--- src/rtl/control_sequencer_pkg.sv ---
// Shared types and encodings for the RV32I multicycle control sequencer.
// The HALTED state exists only when CONTROL_SEQUENCER_DEBUG_HALT_EN is defined.
package control_sequencer_pkg;

`ifdef CONTROL_SEQUENCER_DEBUG_HALT_EN
    typedef enum logic [2:0] {
        ST_RST    = 3'd0,
        ST_FETCH  = 3'd1,
        ST_DECODE = 3'd2,
        ST_EXEC   = 3'd3,
        ST_MEM    = 3'd4,
        ST_TRAP   = 3'd5,
        ST_HALTED = 3'd6
    } state_t;
`else
    typedef enum logic [2:0] {
        ST_RST    = 3'd0,
        ST_FETCH  = 3'd1,
        ST_DECODE = 3'd2,
        ST_EXEC   = 3'd3,
        ST_MEM    = 3'd4,
        ST_TRAP   = 3'd5
    } state_t;
`endif

    localparam logic [6:0] OPC_LOAD     = 7'b0000011;
    localparam logic [6:0] OPC_MISC_MEM = 7'b0001111;
    localparam logic [6:0] OPC_OP_IMM   = 7'b0010011;
    localparam logic [6:0] OPC_AUIPC    = 7'b0010111;
    localparam logic [6:0] OPC_STORE    = 7'b0100011;
    localparam logic [6:0] OPC_OP       = 7'b0110011;
    localparam logic [6:0] OPC_LUI      = 7'b0110111;
    localparam logic [6:0] OPC_BRANCH   = 7'b1100011;
    localparam logic [6:0] OPC_JALR     = 7'b1100111;
    localparam logic [6:0] OPC_JAL      = 7'b1101111;
    localparam logic [6:0] OPC_SYSTEM   = 7'b1110011;

    localparam logic [1:0] RD_ALU = 2'd0;
    localparam logic [1:0] RD_MEM = 2'd1;
    localparam logic [1:0] RD_PC4 = 2'd2;
    localparam logic [1:0] RD_CSR = 2'd3;

    localparam logic [1:0] ALU1_RS1  = 2'd0;
    localparam logic [1:0] ALU1_PC   = 2'd1;
    localparam logic [1:0] ALU1_ZERO = 2'd2;

    localparam logic [1:0] ALU2_RS2  = 2'd0;
    localparam logic [1:0] ALU2_IMM  = 2'd1;
    localparam logic [1:0] ALU2_FOUR = 2'd2;

    localparam logic [3:0] CAUSE_IALIGN      = 4'd0;
    localparam logic [3:0] CAUSE_IFETCH      = 4'd1;
    localparam logic [3:0] CAUSE_ILLEGAL     = 4'd2;
    localparam logic [3:0] CAUSE_LOAD_ALIGN  = 4'd4;
    localparam logic [3:0] CAUSE_LOAD_FAULT  = 4'd5;
    localparam logic [3:0] CAUSE_STORE_ALIGN = 4'd6;
    localparam logic [3:0] CAUSE_STORE_FAULT = 4'd7;

endpackage

--- src/rtl/control_sequencer_if.sv ---
// Decoder/checker/memory-status inputs and control strobes of the sequencer.
// master = sequencer side, slave = datapath/decoder/memory side.
interface control_sequencer_if;
    import control_sequencer_pkg::*;

    logic [6:0] opcode;
    logic [2:0] f3;
    logic       mem_complete_read;
    logic       mem_complete_write;
    logic       branch_taken;
    logic       fault_inst;
    logic       fault_ialign;
    logic       fault_mem;
    logic       fault_csr;

    logic       check_inst;
    logic       check_ialign;
    logic       check_mem;
    logic       check_csr;
    logic       write_pc;
    logic       write_ir;
    logic       write_rd;
    logic       write_csr;
    logic       mem_read;
    logic       mem_write;
    logic       addr_sel;
    logic [1:0] rd_sel;
    logic [1:0] alu_insel1;
    logic [1:0] alu_insel2;
    logic       trap;
    logic [3:0] trap_cause;

    modport master (
        input  opcode, f3, mem_complete_read, mem_complete_write, branch_taken,
               fault_inst, fault_ialign, fault_mem, fault_csr,
        output check_inst, check_ialign, check_mem, check_csr,
               write_pc, write_ir, write_rd, write_csr,
               mem_read, mem_write, addr_sel, rd_sel, alu_insel1, alu_insel2,
               trap, trap_cause
    );

    modport slave (
        output opcode, f3, mem_complete_read, mem_complete_write, branch_taken,
               fault_inst, fault_ialign, fault_mem, fault_csr,
        input  check_inst, check_ialign, check_mem, check_csr,
               write_pc, write_ir, write_rd, write_csr,
               mem_read, mem_write, addr_sel, rd_sel, alu_insel1, alu_insel2,
               trap, trap_cause
    );

endinterface

--- src/rtl/control_sequencer_mem_wait_timer.sv ---
// Saturating wait counter for memory handshakes; timeout is high in the last
// waiting cycle allowed before the access is declared failed.
module mem_wait_timer #(
    parameter int MEM_TIMEOUT = 15,
    parameter int TIMER_W     = $clog2(MEM_TIMEOUT + 1)
) (
    input  logic clk,
    input  logic rst_n,
    input  logic clear,
    input  logic enable,
    output logic timeout
);

    localparam logic [TIMER_W-1:0] LIMIT = TIMER_W'(MEM_TIMEOUT);
    localparam logic [TIMER_W-1:0] LAST  = TIMER_W'(MEM_TIMEOUT - 1);

    logic [TIMER_W-1:0] count_q;

    always_ff @(posedge clk or negedge rst_n) begin
        if (!rst_n) begin
            count_q <= '0;
        end else if (clear) begin
            count_q <= '0;
        end else if (enable && (count_q != LIMIT)) begin
            count_q <= count_q + 1'b1;
        end
    end

    // This cycle's increment would reach MEM_TIMEOUT.
    assign timeout = (count_q >= LAST);

endmodule

--- src/rtl/control_sequencer.sv ---
// Multicycle RV32I control FSM with memory-wait timeout and trap sequencing.
// CONTROL_SEQUENCER_DEBUG_HALT_EN adds halt_req/halted and the HALTED state.
//
// state   | meaning
// RST     | post-reset, all strobes low
// FETCH   | read instruction at PC, wait for completion
// DECODE  | check instruction legality
// EXEC    | ALU / branch / CSR work, start memory access
// MEM     | data access at ALU address, wait for completion
// TRAP    | one-cycle trap pulse, PC loads the vector
// HALTED  | debug halt between instructions (optional)
module control_sequencer
    import control_sequencer_pkg::*;
#(
    parameter int MEM_TIMEOUT = 15,
    parameter int TIMER_W     = $clog2(MEM_TIMEOUT + 1)
) (
    input  logic clk,
    input  logic rst_n,
`ifdef CONTROL_SEQUENCER_DEBUG_HALT_EN
    input  logic halt_req,
    output logic halted,
`endif
    control_sequencer_if.master bus
);

    state_t     state_q, state_d;
    state_t     fetch_st;
    logic [3:0] cause_q, cause_d;
    logic       timer_en;
    logic       timeout;
    logic       is_load;
    logic       mem_done;
    logic       target_used;

    mem_wait_timer #(
        .MEM_TIMEOUT(MEM_TIMEOUT),
        .TIMER_W    (TIMER_W)
    ) u_timer (
        .clk    (clk),
        .rst_n  (rst_n),
        .clear  (state_d != state_q),
        .enable (timer_en),
        .timeout(timeout)
    );

    always_ff @(posedge clk or negedge rst_n) begin
        if (!rst_n) begin
            state_q <= ST_RST;
            cause_q <= 4'd0;
        end else begin
            state_q <= state_d;
            cause_q <= cause_d;
        end
    end

    always_comb begin
        state_d         = state_q;
        cause_d         = cause_q;
        timer_en        = 1'b0;
        is_load         = (bus.opcode == OPC_LOAD);
        mem_done        = 1'b0;
        target_used     = 1'b0;
        bus.check_inst   = 1'b0;
        bus.check_ialign = 1'b0;
        bus.check_mem    = 1'b0;
        bus.check_csr    = 1'b0;
        bus.write_pc     = 1'b0;
        bus.write_ir     = 1'b0;
        bus.write_rd     = 1'b0;
        bus.write_csr    = 1'b0;
        bus.mem_read     = 1'b0;
        bus.mem_write    = 1'b0;
        bus.addr_sel     = 1'b0;
        bus.rd_sel       = RD_ALU;
        bus.alu_insel1   = ALU1_RS1;
        bus.alu_insel2   = ALU2_RS2;
        bus.trap         = 1'b0;
`ifdef CONTROL_SEQUENCER_DEBUG_HALT_EN
        halted          = 1'b0;
        // Every entry into FETCH is an instruction boundary, the only halt point.
        fetch_st        = halt_req ? ST_HALTED : ST_FETCH;
`else
        fetch_st        = ST_FETCH;
`endif

        case (state_q)
            ST_RST: state_d = fetch_st;

            ST_FETCH: begin
                bus.mem_read = 1'b1;
                if (bus.mem_complete_read) begin
                    bus.write_ir = 1'b1;
                    state_d      = ST_DECODE;
                end else begin
                    timer_en = 1'b1;
                    if (timeout) begin
                        state_d = ST_TRAP;
                        cause_d = CAUSE_IFETCH;
                    end
                end
            end

            ST_DECODE: begin
                bus.check_inst = 1'b1;
                if (bus.fault_inst) begin
                    state_d = ST_TRAP;
                    cause_d = CAUSE_ILLEGAL;
                end else begin
                    state_d = ST_EXEC;
                end
            end

            ST_EXEC: begin
                case (bus.opcode)
                    OPC_OP, OPC_OP_IMM, OPC_LUI, OPC_AUIPC: begin
                        bus.write_rd = 1'b1;
                        bus.rd_sel   = RD_ALU;
                        bus.write_pc = 1'b1;
                        bus.alu_insel1 = (bus.opcode == OPC_LUI)   ? ALU1_ZERO :
                                         (bus.opcode == OPC_AUIPC) ? ALU1_PC : ALU1_RS1;
                        bus.alu_insel2 = (bus.opcode == OPC_OP) ? ALU2_RS2 : ALU2_IMM;
                        state_d      = fetch_st;
                    end
                    OPC_JAL, OPC_JALR, OPC_BRANCH: begin
                        bus.alu_insel1   = (bus.opcode == OPC_JALR) ? ALU1_RS1 : ALU1_PC;
                        bus.alu_insel2   = ALU2_IMM;
                        target_used      = (bus.opcode != OPC_BRANCH) || bus.branch_taken;
                        bus.check_ialign = target_used;
                        if (target_used && bus.fault_ialign) begin
                            state_d = ST_TRAP;
                            cause_d = CAUSE_IALIGN;
                        end else begin
                            bus.write_pc = 1'b1;
                            if (bus.opcode != OPC_BRANCH) begin
                                bus.write_rd = 1'b1;
                                bus.rd_sel   = RD_PC4;
                            end
                            state_d = fetch_st;
                        end
                    end
                    OPC_LOAD, OPC_STORE: begin
                        bus.alu_insel1 = ALU1_RS1;
                        bus.alu_insel2 = ALU2_IMM;
                        bus.check_mem  = 1'b1;
                        if (bus.fault_mem) begin
                            state_d = ST_TRAP;
                            cause_d = is_load ? CAUSE_LOAD_ALIGN : CAUSE_STORE_ALIGN;
                        end else begin
                            state_d = ST_MEM;
                        end
                    end
                    OPC_SYSTEM: begin
                        bus.check_csr = 1'b1;
                        if (bus.fault_csr) begin
                            state_d = ST_TRAP;
                            cause_d = CAUSE_ILLEGAL;
                        end else begin
                            bus.write_csr = 1'b1;
                            bus.write_rd  = 1'b1;
                            bus.rd_sel    = RD_CSR;
                            bus.write_pc  = 1'b1;
                            state_d       = fetch_st;
                        end
                    end
                    OPC_MISC_MEM: begin
                        bus.write_pc = 1'b1;
                        state_d      = fetch_st;
                    end
                    default: begin
                        state_d = ST_TRAP;
                        cause_d = CAUSE_ILLEGAL;
                    end
                endcase
            end

            ST_MEM: begin
                bus.addr_sel = 1'b1;
                // IR is stable through MEM, so opcode still tells load from store.
                if (is_load) begin
                    bus.mem_read = 1'b1;
                    mem_done     = bus.mem_complete_read;
                end else begin
                    bus.mem_write = 1'b1;
                    mem_done      = bus.mem_complete_write;
                end
                if (mem_done) begin
                    bus.write_pc = 1'b1;
                    if (is_load) begin
                        bus.write_rd = 1'b1;
                        bus.rd_sel   = RD_MEM;
                    end
                    state_d = fetch_st;
                end else begin
                    timer_en = 1'b1;
                    if (timeout) begin
                        state_d = ST_TRAP;
                        cause_d = is_load ? CAUSE_LOAD_FAULT : CAUSE_STORE_FAULT;
                    end
                end
            end

            ST_TRAP: begin
                bus.trap     = 1'b1;
                bus.write_pc = 1'b1;
                state_d      = fetch_st;
            end

`ifdef CONTROL_SEQUENCER_DEBUG_HALT_EN
            ST_HALTED: begin
                halted = 1'b1;
                if (!halt_req) begin
                    state_d = ST_FETCH;
                end
            end
`endif

            default: state_d = ST_RST;
        endcase
    end

    assign bus.trap_cause = cause_q;

endmodule

--- src/flat_wrapper.sv ---
// flat-port wrapper written by rule: the top's interface ports become plain ports
module control_sequencer_flat import control_sequencer_pkg::*;
#(
    parameter int MEM_TIMEOUT = 15,
    parameter int TIMER_W     = $clog2(MEM_TIMEOUT + 1)
)
  (clk, rst_n, bus_opcode, bus_f3, bus_mem_complete_read, bus_mem_complete_write, bus_branch_taken, bus_fault_inst, bus_fault_ialign, bus_fault_mem, bus_fault_csr, bus_check_inst, bus_check_ialign, bus_check_mem, bus_check_csr, bus_write_pc, bus_write_ir, bus_write_rd, bus_write_csr, bus_mem_read, bus_mem_write, bus_addr_sel, bus_rd_sel, bus_alu_insel1, bus_alu_insel2, bus_trap, bus_trap_cause);
  control_sequencer_if bus_i ();
  input  logic clk;
  input  logic rst_n;
  input wire logic [$bits(bus_i.opcode)-1:0] bus_opcode;
  input wire logic [$bits(bus_i.f3)-1:0] bus_f3;
  input wire logic [$bits(bus_i.mem_complete_read)-1:0] bus_mem_complete_read;
  input wire logic [$bits(bus_i.mem_complete_write)-1:0] bus_mem_complete_write;
  input wire logic [$bits(bus_i.branch_taken)-1:0] bus_branch_taken;
  input wire logic [$bits(bus_i.fault_inst)-1:0] bus_fault_inst;
  input wire logic [$bits(bus_i.fault_ialign)-1:0] bus_fault_ialign;
  input wire logic [$bits(bus_i.fault_mem)-1:0] bus_fault_mem;
  input wire logic [$bits(bus_i.fault_csr)-1:0] bus_fault_csr;
  output wire logic [$bits(bus_i.check_inst)-1:0] bus_check_inst;
  output wire logic [$bits(bus_i.check_ialign)-1:0] bus_check_ialign;
  output wire logic [$bits(bus_i.check_mem)-1:0] bus_check_mem;
  output wire logic [$bits(bus_i.check_csr)-1:0] bus_check_csr;
  output wire logic [$bits(bus_i.write_pc)-1:0] bus_write_pc;
  output wire logic [$bits(bus_i.write_ir)-1:0] bus_write_ir;
  output wire logic [$bits(bus_i.write_rd)-1:0] bus_write_rd;
  output wire logic [$bits(bus_i.write_csr)-1:0] bus_write_csr;
  output wire logic [$bits(bus_i.mem_read)-1:0] bus_mem_read;
  output wire logic [$bits(bus_i.mem_write)-1:0] bus_mem_write;
  output wire logic [$bits(bus_i.addr_sel)-1:0] bus_addr_sel;
  output wire logic [$bits(bus_i.rd_sel)-1:0] bus_rd_sel;
  output wire logic [$bits(bus_i.alu_insel1)-1:0] bus_alu_insel1;
  output wire logic [$bits(bus_i.alu_insel2)-1:0] bus_alu_insel2;
  output wire logic [$bits(bus_i.trap)-1:0] bus_trap;
  output wire logic [$bits(bus_i.trap_cause)-1:0] bus_trap_cause;
  assign bus_i.opcode = bus_opcode;
  assign bus_i.f3 = bus_f3;
  assign bus_i.mem_complete_read = bus_mem_complete_read;
  assign bus_i.mem_complete_write = bus_mem_complete_write;
  assign bus_i.branch_taken = bus_branch_taken;
  assign bus_i.fault_inst = bus_fault_inst;
  assign bus_i.fault_ialign = bus_fault_ialign;
  assign bus_i.fault_mem = bus_fault_mem;
  assign bus_i.fault_csr = bus_fault_csr;
  assign bus_check_inst = bus_i.check_inst;
  assign bus_check_ialign = bus_i.check_ialign;
  assign bus_check_mem = bus_i.check_mem;
  assign bus_check_csr = bus_i.check_csr;
  assign bus_write_pc = bus_i.write_pc;
  assign bus_write_ir = bus_i.write_ir;
  assign bus_write_rd = bus_i.write_rd;
  assign bus_write_csr = bus_i.write_csr;
  assign bus_mem_read = bus_i.mem_read;
  assign bus_mem_write = bus_i.mem_write;
  assign bus_addr_sel = bus_i.addr_sel;
  assign bus_rd_sel = bus_i.rd_sel;
  assign bus_alu_insel1 = bus_i.alu_insel1;
  assign bus_alu_insel2 = bus_i.alu_insel2;
  assign bus_trap = bus_i.trap;
  assign bus_trap_cause = bus_i.trap_cause;
  control_sequencer #(.MEM_TIMEOUT(MEM_TIMEOUT), .TIMER_W(TIMER_W)) u_core (.clk(clk), .rst_n(rst_n), .bus(bus_i));
endmodule
--- config.mk ---
export PLATFORM = asap7
export DESIGN_NAME = control_sequencer_flat
export DESIGN_NICKNAME = d
export VERILOG_FILES = /design/src/rtl/control_sequencer_pkg.sv /design/src/rtl/control_sequencer_if.sv /design/src/rtl/control_sequencer_mem_wait_timer.sv /design/src/rtl/control_sequencer.sv /design/src/flat_wrapper.sv
export SDC_FILE = /design/constraint.sdc
export NUM_CORES = 1
export LEC_CHECK = 0
export BUFFER_PORTS_ARGS = -buffer_cell BUFx2_ASAP7_75t_R
export CORE_ASPECT_RATIO = 2
export CORE_MARGIN = 0.5
export CORE_UTILIZATION = 25
export CORNER = BC
export CTS_CLUSTER_DIAMETER = 50
export DETAILED_ROUTE_END_ITERATION = 16
export PLACE_DENSITY_LB_ADDON = 0.15
export SLEW_MARGIN = 20
export SYNTH_ARGS = -nofsm -noshare
export SYNTH_HDL_FRONTEND = slang
export SYNTH_SLANG_ARGS = --single-unit
--- constraint.sdc ---
# times in ps, capacitances in fF
create_clock -name clk -period 250 [get_ports clk]
set_input_delay 12.5 -clock clk [delete_from_list [all_inputs] [get_ports clk]]
set_output_delay 12.5 -clock clk [all_outputs]
set_load 5 [all_outputs]
After elaboration in Yosys (flattened, before gate mapping)
Cells that the tools add are included.
{ "totals": {"inputBits": 19, "elab_cells": 116, "register_bits": 11} }
{ "op_classes": {"n_addsub": 1, "n_reduce_logical": 13, "n_mux": 70, "n_lt_le_gt_ge": 1, "eq_ne": 28} }
{ "op_table": {"columns": ["op", "count"], "rows": [
  ["4-bit two-way mux", 10],
  ["4-bit case mux with 4 select lines", 2],
  ["1-bit two-way mux", 31],
  ["7-bit equality test, second input constant", 4],
  ["7-bit by 6-bit equality test with 1-bit output, second input constant", 3],
  ["2-bit two-way mux", 9],
  ["3-bit two-way mux", 6],
  ["2-bit case mux with 2 select lines", 4],
  ["3-bit case mux with 5 select lines", 1],
  ["7-bit by 5-bit equality test with 1-bit output, second input constant", 2],
  ["3-bit case mux with 4 select lines", 1],
  ["10-bit AND reduction", 1],
  ["5-bit OR reduction", 2],
  ["1-bit case mux with 3 select lines", 3],
  ["2-bit inequality test, second input constant", 4],
  ["7-bit by 2-bit equality test with 1-bit output, second input constant", 1],
  ["7-bit by 4-bit equality test with 1-bit output, second input constant", 1],
  ["7-bit inequality test, second input constant", 1],
  ["3-bit by 2-bit equality test with 1-bit output, second input constant", 2],
  ["3-bit equality test, second input constant", 2],
  ["3-bit inequality test, second input constant", 2],
  ["1-bit case mux with 2 select lines", 3],
  ["4-bit by 1-bit adder with 4-bit output, second input constant", 1],
  ["4-bit >= comparator, second input constant", 1],
  ["other kinds (13)", 16]
]} }

Longest topological paths before layout
Gate-level depths: netlist of the first run.
{ "logic_depth": {"depth_word": 8, "mapped_depth": 7} }

By module
From an unflattened synthesis of the first run, not the netlist that was laid out.
{ "hier_totals": {"hier_cells": 144, "hier_area_um2": 16.417} }
{ "modules_own_cells": {"columns": ["module", "n_inst", "area_per_inst_um2", "seq_area_each_um2", "cells_per_inst"], "rows": [
  ["control_sequencer", 1, 13.341, 2.274, 122],
  ["mem_wait_timer", 1, 3.076, 1.516, 22]
]} }

Worst setup path after synthesis of the first run
No wires, ideal clock.
{ "synth_path": {"kind": "register to output", "from": "register u_core.state_q[1]", "to": "output bus_write_rd", "t_arrival_ps": 202.6, "slack_ps": 34.9, "stages_incl_launch_ff": 7, "cell_sequence": "DFFASRHQNx1 BUFx2 INVx1 AND3x1 AND5x1 AO21x1 OR3x1"} }
{ "synth_via": {"elab_chain_cells": 2, "elab_cells_between_ends": 3, "cone_classes": "eq/ne: 2; mux: 1"} }
{ "synth_rtl": {"columns": ["element", "line_no", "rtl"], "rows": [
  ["start, declared", "control_sequencer.sv:27", "state_t state_q, state_d;"],
  ["start signal, assigned", "control_sequencer.sv:52", "state_q <= state_d;"],
  ["3-bit equality test / 3-bit by 2-bit equality test with 1-bit output (equally long branches)", "control_sequencer.sv:87", "case (state_q)"],
  ["1-bit case mux with 2 select lines *", "control_sequencer.sv:87", null],
  ["end, declared", "flat_wrapper.sv:26", "output wire logic [$bits(bus_i.write_rd)-1:0] bus_write_rd;"]
]} }
Mark *: on every way between the ends. The rest lies on a longest branch, timed or not.

Worst setup path after layout of the first run
{ "layout_path": {"from": "register u_core.state_q[2]", "to": "output bus_write_pc"} }
{ "layout_via": {"elab_chain_cells": 2, "elab_cells_between_ends": 4, "cone_classes": "eq/ne: 3; mux: 1"} }
{ "layout_rtl": {"columns": ["element", "line_no", "rtl"], "rows": [
  ["3-bit equality test / 3-bit by 2-bit equality test with 1-bit output (equally long branches)", "control_sequencer.sv:87", null],
  ["1-bit case mux with 3 select lines *", "control_sequencer.sv:87", null],
  ["end, declared", "flat_wrapper.sv:24", "output wire logic [$bits(bus_i.write_pc)-1:0] bus_write_pc;"]
]} }
Marks and branches as above.

==> results of run 1 <==
## per-layer routing
metal	vias up	GRT usage, %	wire length (um)	part of all wire [%]
M4	20	1.49	24	6.2
M3	65	14.8	229	59
M5	0	2.42	14	3.6
M2	758	10.6	120	31
M7	-	0	0	0
M6	0	0	0	0
M1	573	-	-	-
## cell type report
cell class | instances | area [sq um] | share of cell area [%]
Tap cell | 82 | 2.39 | 11.1
Timing Repair Buffer | 43 | 3.21 | 14.9
Multi-Input combinational cell | 99 | 10.2 | 47.4
Clock buffer | 4 | 0.481 | 2.24
Sequential cell | 10 | 3.79 | 17.7
Inverter | 20 | 0.889 | 4.14
Tie cell | 12 | 0.525 | 2.45
## power groups by stage
stage          sequential (mW)  combinational [mW]  clock, mW
4_1_cts                  0.115               0.280     0.0687
3_5_place_dp             0.119               0.271          0
6_report                 0.110               0.291     0.0678
2_1_floorplan            0.103               0.239          0
3_3_place_gp             0.119               0.270          0
5_1_grt                  0.112               0.303     0.0706
## Yosys cell counts (3+ instances only)
cell | count | area share (%)
AOI21x1 | 3 | 2.2
AO21x1 | 7 | 3.9
BUFx3 | 3 | 1.7
OA211x2 | 5 | 3.7
BUFx2 | 5 | 2.3
AND2x2 | 7 | 3.9
DFFASRHQNx1 | 10 | 24
AND3x1 | 12 | 6.6
INVx1 | 19 | 5.2
OA21x2 | 7 | 4.5
OAI21x1 | 4 | 2.9
OR2x2 | 6 | 3.3
AND4x1 | 4 | 2.6
NAND2x1 | 5 | 2.8
OR4x1 | 8 | 5.2
OR3x1 | 9 | 5.0
NOR2x1 | 8 | 4.4
## cell usage in the layout, fill, tap and decap left out, types with 6 or more instances in the layout
| cell | n |
|---|---|
| AND2x2 | 7 |
| AND3x1 | 12 |
| AO21x1 | 7 |
| BUFx2 | 38 |
| DFFASRHQNx1 | 10 |
| INVx1 | 19 |
| NOR2x1 | 8 |
| OA21x2 | 7 |
| OR2x2 | 6 |
| OR3x1 | 9 |
| OR4x1 | 8 |
| TIEHIx1 | 10 |
## flip-flops by register name, indices dropped and copies added, names as in the netlist
signal and flops:
u_core.bus.trap_cause 3, u_core.u_timer.count_q 4, u_core.state_q 3
## cell families after synthesis
logic type                synth area share [%]
other                                    0.552
buffers and inverters                     11.2
and+or+nand+nor                           37.9
AOI/OAI and AO/OA                         24.3
DFF                                       23.9
xor gates and xnor gates                  2.03
## critical path, cell delays in order, from the launching register on
cell	delay, ps
DFFASRHQNx1	43
INVx1	17
OR3x1	39
OR4x1	30
OA211x2	32
NAND2x1	10
BUFx2	20
## per-stage QoR
stage	total power, mW	cells	cell area [sq um]	hold slack [ps]	setup WS, ps
after detailed placement	0.390	260	20.5	16.9	37.6
final	0.469	270	21.5	6.66	8.55
after global placement	0.389	260	20.5	17.0	37.6
after CTS	0.464	268	21.3	6.23	0.162
after floorplan	0.342	151	16.3	-4.40	34.9
after global routing	0.485	270	21.5	6.28	1.73
## how the worst min path moves through the flow
| stage | from | end | depth (start not counted) |
|---|---|---|---|
| floorplan | rst_n | u_core.bus.trap_cause[0] | 0 |
| global placement | rst_n | u_core.u_timer.count_q[3] | 1 |
| detailed placement | rst_n | u_core.u_timer.count_q[3] | 1 |
| CTS | bus_mem_complete_read | u_core.state_q[1] | 3 |
| global route | bus_mem_complete_read | u_core.state_q[1] | 3 |
| finish | bus_mem_complete_read | u_core.state_q[1] | 3 |
## what timing repair did
| item | CTS | global route |
|---|---|---|
| hold buffers | 3 | 0 |
| setup endpoints to repair | 1 | 2 |
| setup buffers | 1 | 2 |
| endpoints found under the hold margin | 10 | 0 |
| pin swaps | 0 | 0 |
==> impl_results.md, run 1 <==
* Power Density at 21800 nW/um^2
* Worst EP arrival at 229 ps
* Post-DP HPWL at 334 um
* Lkg Pwr at 11.6 nW
* RSZ-0062 raised after global routing: false
* Gr usage total at 6.16%
* Yosys warns at 1
* Overflow after GRT at 0
* Clock Latency Late Sink at 35 ps
* Starting Density at 25.7%
* Share of synthesized registers carrying an async set or reset at 100%
* CP startpoint: u_core.state_q[2]
* Vias per cell at 5.24
* Setup crit end kind: output port
* CTS tree: built
* Util after Layout at 34.9%
* FMAX at 4140 MHz
* Core area at 61.6 sq um
* Post-cts repair resize count at 0
* DRT antenna net count at 0
* Number of max-cap violations at 0
* # rows at 41
* Number of setup violations in the final report at 0
* First-pass GRT wire length at 629 um
* DRC at 0
* GPL Wtd Cong at 0.498
* Sequential share of power at 23.5%
* Critical path class: reg -> out
* Clock network power share at 14.5%
* CTS buffer count at 3
* Filler cell count at 360
* Worst Setup EP: bus_write_pc
* Switch share at 43.6%
* Share of layout cells above drive strength 1 at 42.0%
* Clk buf depth at 2
* Number of global-route vias before repair at 1458
* Cell count after synthesis at 141
* Period minus WS final at 241 ps
* Logic pwr share at 62.0%
* Hold Fails Final Rpt at 0
* Final Cycle Share at 96.6%
* CTS root buf: BUFx4
* Worst R2R End: u_core.bus.trap_cause[2]
* Switching power at 204 uW
* VDD IR max at 6.68 mV
* Width of the die at 6.63 um
* Port buffer count at 35
* Clock-pin slew on the worst setup and hold paths at 11 ps
* Syn Std Cell Area at 15.8 sq um
* Largest net degree at the start of global routing at 12
* # IOs at 41
* Drt pass-1 iters at 2
* Seq/Total Area, Yosys at 23.9%
* Distinct cells, synth at 32
* Post-Syn Area per Cell at 0.112 sq um
* Number of synthesized register bits at 10
* Ys flop type: DFFASRHQNx1
* Clock skew at 1.06 ps
* Iter 0 DRT Violations at 24
* Total Wirelength at 389 um
* Ant. Diodes at 0
* Final setup TNS at 0 ps
* Slew Limit Fails at 0
* CP required at 238 ps
* WL/cell at 1.44 um
* Die Area at 81.2 sq um
* Status: finished clean
* Largest fanout on the critical path at 7
* Worst slew margin at 84.8%
* R2R Path Start: u_core.state_q[2]
* Routed vias at 1416
* P&R area growth vs syn at 35.5%
* Worst-case reg-to-reg path depth at 6
* Die Span Y at 12.3 um
* # nets final at 208
* Clock Sinks at 10
* Hold Crit Class: in -> reg
* # H-tree levels at 1
* Int Power at 264 uW
* Reg2reg setup slack at 46 ps
* Actual slew at the worst max-slew pin at 48.8 ps
* CP startpoint kind: register
(Power assumes the default switching activity.)
==> run 2: changes to the inputs <==
==> constraint.sdc (replaced) <==
# times in ps, capacitances in fF
create_clock -name clk -period 290 [get_ports clk]
set_input_delay 14.5 -clock clk [delete_from_list [all_inputs] [get_ports clk]]
set_output_delay 14.5 -clock clk [all_outputs]
set_load 5 [all_outputs]
==> run 2 against run 1 <==
Effect of this change: flip-flop and latch count stayed put; register-to-register slack gained 27 ps; highest routed layer unchanged; die area is the same; sequential share of layout area increased by 0.36 points; total power down 16%; critical path type unchanged; hold slack worse by 6.4 ps; count of clock-buffer cells in the layout is the same; via count is 0.14% lower; combinational power decreased by 20%.
==> impl_results.md, run 2 (same netlist as run 1, synthesis figures left out) <==
* Status: finished clean
* Busiest layer in global routing: M3
* DRC at 0
* Critical Path Max Stage Delay at 61 ps
* # IOs at 41
* Starting Density at 25.7%
* CTS tree: built
* CP required at 276 ps
* Clock Latency Late Sink at 35 ps
* Delay-heaviest family, CP: simple AND/OR/NAND/NOR gates
* Grt M4 use at 1.01%
* Die Area at 81.2 sq um
* Ant. Diodes at 0
* Routed vias at 1414
* Worst slew margin at 81.5%
* CTS root buf: BUFx4
* Width of the die at 6.63 um
* Worst path cell trace: INVx1 > AND3x1 > AND5x1 > AO21x1 > OR3x1 > BUFx2
* DRT antenna net count at 0
* FMAX at 3930 MHz
* Power Density at 18600 nW/um^2
* Filler cell count at 338
* Biggest register: u_core.u_timer.count_q
* Overflow after GRT at 0
* Share of layout cells above drive strength 1 at 40.4%
* Largest fanout on the critical path at 9
* CTS buffer count at 3
* Actual slew at the worst max-slew pin at 59.3 ps
* Number of max-cap violations at 0
* Most frequent cells in the layout: BUFx2, INVx1, AND3x1, DFFASRHQNx1, TIEHIx1
* Worst EP arrival at 240 ps
* Routed wl M4 at 24 um
* Worst Path Buf+Inv at 2
* Die Span Y at 12.3 um
* Period minus WS final at 255 ps
* Post-DP HPWL at 330 um
* M2 Use GR at 11.0%
* Multi-input gate area at 10.2 sq um
* Slowest cell on crit path: DFFASRHQNx1
* Largest net degree at the start of global routing at 12
* Core area at 61.6 sq um
* M3 wire len at 223 um
* VDD IR max at 6.15 mV
* M2 wire length at 120 um
* Iter 0 DRT Violations at 35
* CP startpoint kind: register
* Commonest non-fill, non-tap cell in the layout: BUFx2
* Total Wirelength at 383 um
* Drt pass-1 iters at 3
* Final Cycle Share at 87.8%
* Min Hold Slack at 0.235 ps
* Clk buf depth at 2
* Hold Fails Final Rpt at 0
* Post-placement setup slack at 74.7 ps
* Slew Limit Fails at 0
* # nets final at 203
* Number of setup violations in the final report at 0
* RSZ-0062 raised after global routing: false
* Critical path class: reg -> out
* P&R area growth vs syn at 32.9%
* WL/cell at 1.45 um
* Clock-pin slew on the worst setup and hold paths at 11 ps
* M3 usage at 14.2%
* Lkg Pwr at 11.3 nW
* Vias per cell at 5.34
* Total power at 391 uW
* Port buffer count at 35
* Seq. cell area at 3.79 sq um
* # H-tree levels at 1
* Final WS setup at 35.4 ps
* Clock Sinks at 10
* Gr usage total at 6.02%
* Setup bufs post-CTS at 0
* Clock skew at 1.02 ps
* Number of global-route vias before repair at 1406
* Largest register FFs at 4
* GPL Wtd Cong at 0.500
* Final setup TNS at 0 ps
* Hold Crit Class: in -> async
* Setup crit end kind: output port
* # rows at 41
* First-pass GRT wire length at 621 um
-- run 2: cell count changes in the layout (fill, tap and decap cells not counted) --
cell,previous run,this run
BUFx3,5,1
BUFx2,38,37
-- run 2: layer usage --
| metal | up-vias | share of wire (%) |
|---|---|---|
| M1 | 563 | - |
| M2 | 759 | 31 |
| M3 | 71 | 58 |
| M4 | 21 | 6.3 |
| M5 | 0 | 3.9 |
| M6 | 0 | 0 |
| M7 | - | 0 |
-- run 2: layout make-up --
cell class	count	area share, %
multi-input combinational	99	48.4
sequential	10	18.0
timing repair buffer	38	13.2
tap	82	11.4
inverter	20	4.23
tie	12	2.49
clock buffer	4	2.29
-- run 2: report_power, final --
group          total [mW]  internal, mW  switching (mW)
sequential          0.101        0.0734          0.0274
clock              0.0582        0.0400          0.0182
combinational       0.232         0.106           0.127
-- run 2: final timing paths --
path,from,slack (ps),endpoint,depth (start not counted)
hold / removal,rst_n,0.2,u_core.state_q[1],3
setup / recovery,u_core.state_q[1],35,bus_write_rd,6
hold reg to reg,u_core.bus.trap_cause[0],40,u_core.bus.trap_cause[0],1
setup reg to reg,u_core.state_q[0],74,u_core.u_timer.count_q[2],5
min in group clk,bus_mem_complete_read,9,u_core.state_q[1],3
max in group asynchronous,rst_n,279,u_core.bus.trap_cause[1],3
-- run 2: per-stage QoR --
| step | instances | utilization [%] | cell area (sq um) |
|---|---|---|---|
| after floorplan | 151 | - | 16.3 |
| after global placement | 259 | 33.2 | 20.4 |
| after detailed placement | 259 | 33.2 | 20.4 |
| after CTS | 265 | 34.2 | 21.0 |
| after global routing | 265 | 34.2 | 21.0 |
| final | 265 | 34.2 | 21.0 |
-- run 2: what timing repair did --
action                    CTS  global route
gates resized for setup     0             0
hold buffers                2             0
hold endpoints to repair   10             0
-- run 2: worst register-to-register path, stage delays in order (launching register included) --
cell and delay (ps):
DFFASRHQNx1 63, AND3x1 37, OA211x2 40, AO21x1 20, OAI21x1 16, AND4x2 27
==> run 3: changes to the inputs <==
--- a/config.mk
+++ b/config.mk
@@ -5,13 +5,13 @@
 export SDC_FILE = /design/constraint.sdc
 export NUM_CORES = 1
 export LEC_CHECK = 0
-export BUFFER_PORTS_ARGS = -buffer_cell BUFx2_ASAP7_75t_R
 export CORE_ASPECT_RATIO = 2
 export CORE_MARGIN = 0.5
 export CORE_UTILIZATION = 25
 export CORNER = BC
 export CTS_CLUSTER_DIAMETER = 50
 export DETAILED_ROUTE_END_ITERATION = 16
+export DONT_BUFFER_PORTS = 1
 export PLACE_DENSITY_LB_ADDON = 0.15
 export SLEW_MARGIN = 20
 export SYNTH_ARGS = -nofsm -noshare
==> run 3 against run 2 <==
Effect of this change: total power down 8.8%; die area did not move; first-iteration DRC count fell by 20%; via count shrank 9.2%; critical path depth down 1; clock skew rose by 0.15 ps; setup slack improved by 1.9 ps; wire length increased by 2.9%; sequential power decreased by 9%.
==> impl_results.md, run 3 (same netlist as run 1, synthesis figures left out) <==
* Largest fanout on the critical path at 6
* Total Wirelength at 394 um
* Final WS setup at 37.4 ps
* Number of max-cap violations at 0
* Post-DP HPWL at 336 um
* # nets final at 174
* Die Area at 81.2 sq um
* # IOs at 41
* DRC at 0
* Status: finished clean
* R2R Path Start: u_core.state_q[2]
* Clock skew at 1.17 ps
* Slowest cell on crit path: AND5x1
* Power Density at 19000 nW/um^2
* GPL Wtd Cong at 0.532
* Final Cycle Share at 87.1%
* P&R area growth vs syn at 18.7%
* Worst-case reg-to-reg path depth at 6
* Critical path class: reg -> out
* CTS tree: built
* Overflow after GRT at 0
* Actual slew at the worst max-slew pin at 51.6 ps
* Worst R2R End: u_core.bus.trap_cause[2]
* Gr usage total at 6.11%
* Routed vias at 1284
* Worst path cell trace: INVx1 > AND3x1 > AND5x1 > AO21x1 > OR3x1
* Setup crit end kind: output port
* Most frequent cells in the layout: INVx1, AND3x1, DFFASRHQNx1, TIEHIx1, OR3x1
* Period minus WS final at 253 ps
* Number of setup violations in the final report at 0
* Reg2reg setup slack at 80 ps
* DRT antenna net count at 0
* Clock Sinks at 10
* CP startpoint kind: register
* CTS buffer count at 3
* VDD IR max at 5.54 mV
* Post-CTS Hold Buffers at 5
* Biggest register: u_core.u_timer.count_q
* Clk buf depth at 2
* Port buffer count at 0
* Worst EP arrival at 238 ps
* Total placed cells including tap cells at 227
* Vias per cell at 5.46
* Hold Crit Class: in -> async
* Final setup TNS at 0 ps
* Die Span Y at 12.3 um
* Number of global-route vias before repair at 1292
* # rows at 41
* FMAX at 3960 MHz
* WL/cell at 1.68 um
* Min Hold Slack at 1.01 ps
* Width of the die at 6.63 um
* Ant. Diodes at 0
* Critical Path Max Stage Delay at 48 ps
* Non-Filler Instances at 235
* Share of layout cells above drive strength 1 at 28.8%
* Clock Latency Late Sink at 35 ps
* Setup bufs post-CTS at 0
* Slew Limit Fails at 0
* Starting Density at 25.7%
* Iter 0 DRT Violations at 28
* Post-placement setup slack at 76.0 ps
* First-pass GRT wire length at 622 um
* Clock-pin slew on the worst setup and hold paths at 11 ps
* CTS root buf: BUFx4
* Largest register FFs at 4
* Largest net degree at the start of global routing at 11
* Hold Fails Final Rpt at 0
* Core area at 61.6 sq um
* Worst slew margin at 83.9%
* RSZ-0062 raised after global routing: false
* Drt pass-1 iters at 2
* CP required at 276 ps
* Lkg Pwr at 9.61 nW
* # H-tree levels at 1
* Commonest non-fill, non-tap cell in the layout: INVx1
* Post-cts repair resize count at 0
[run 3: stage by stage]
step | instance area, sq um | utilization (%) | power [mW]
after floorplan | 16.3 | - | 0.295
after global placement | 18.1 | 29.4 | 0.313
after detailed placement | 18.1 | 29.4 | 0.314
after CTS | 18.8 | 30.5 | 0.361
after global routing | 18.8 | 30.5 | 0.371
final | 18.8 | 30.5 | 0.357
[run 3: cell type report]
cell class	instances	area, sq um
flip-flops and latches	10	3.79
inverters	20	0.889
multi-input cells	99	10.2
well taps	82	2.39
tie cells	12	0.525
fillers	331	42.8
repair buffers	9	0.714
clock buffers	3	0.306
[run 3: critical path: cells and delay by family, from the launching register on]
kind / cells / cell delay, ps
AOI/OAI and AO/OA: 1 / 31
DFF: 1 / 43
and+or+nand+nor: 3 / 106
buffers and inverters: 1 / 20
[run 3: how the worst max path moves through the flow]
stage | endpoint | cells after the start | start | slack, ps
2_1_floorplan | bus_write_rd | 6 | u_core.state_q[1] | 73
3_3_place_gp | bus_write_rd | 5 | u_core.state_q[1] | 76
3_5_place_dp | bus_write_rd | 5 | u_core.state_q[1] | 76
4_1_cts | bus_write_rd | 5 | u_core.state_q[1] | 37
5_1_grt | bus_write_rd | 5 | u_core.state_q[1] | 30
6_report | bus_write_rd | 5 | u_core.state_q[1] | 37
[run 3: layer usage]
metal / up-vias / GRT usage (%) / wire, um
M6: 0 / 0 / 0
M3: 63 / 13.9 / 215
M2: 699 / 10.9 / 125
M4: 18 / 2.08 / 33
M5: 0 / 2.52 / 19
M7: - / 0 / 0
M1: 504 / - / -
[run 3: power breakdown]
group	internal (mW)	switching (mW)
clock	0.0247	0.0165
combinational	0.0947	0.129
sequential	0.0734	0.0186
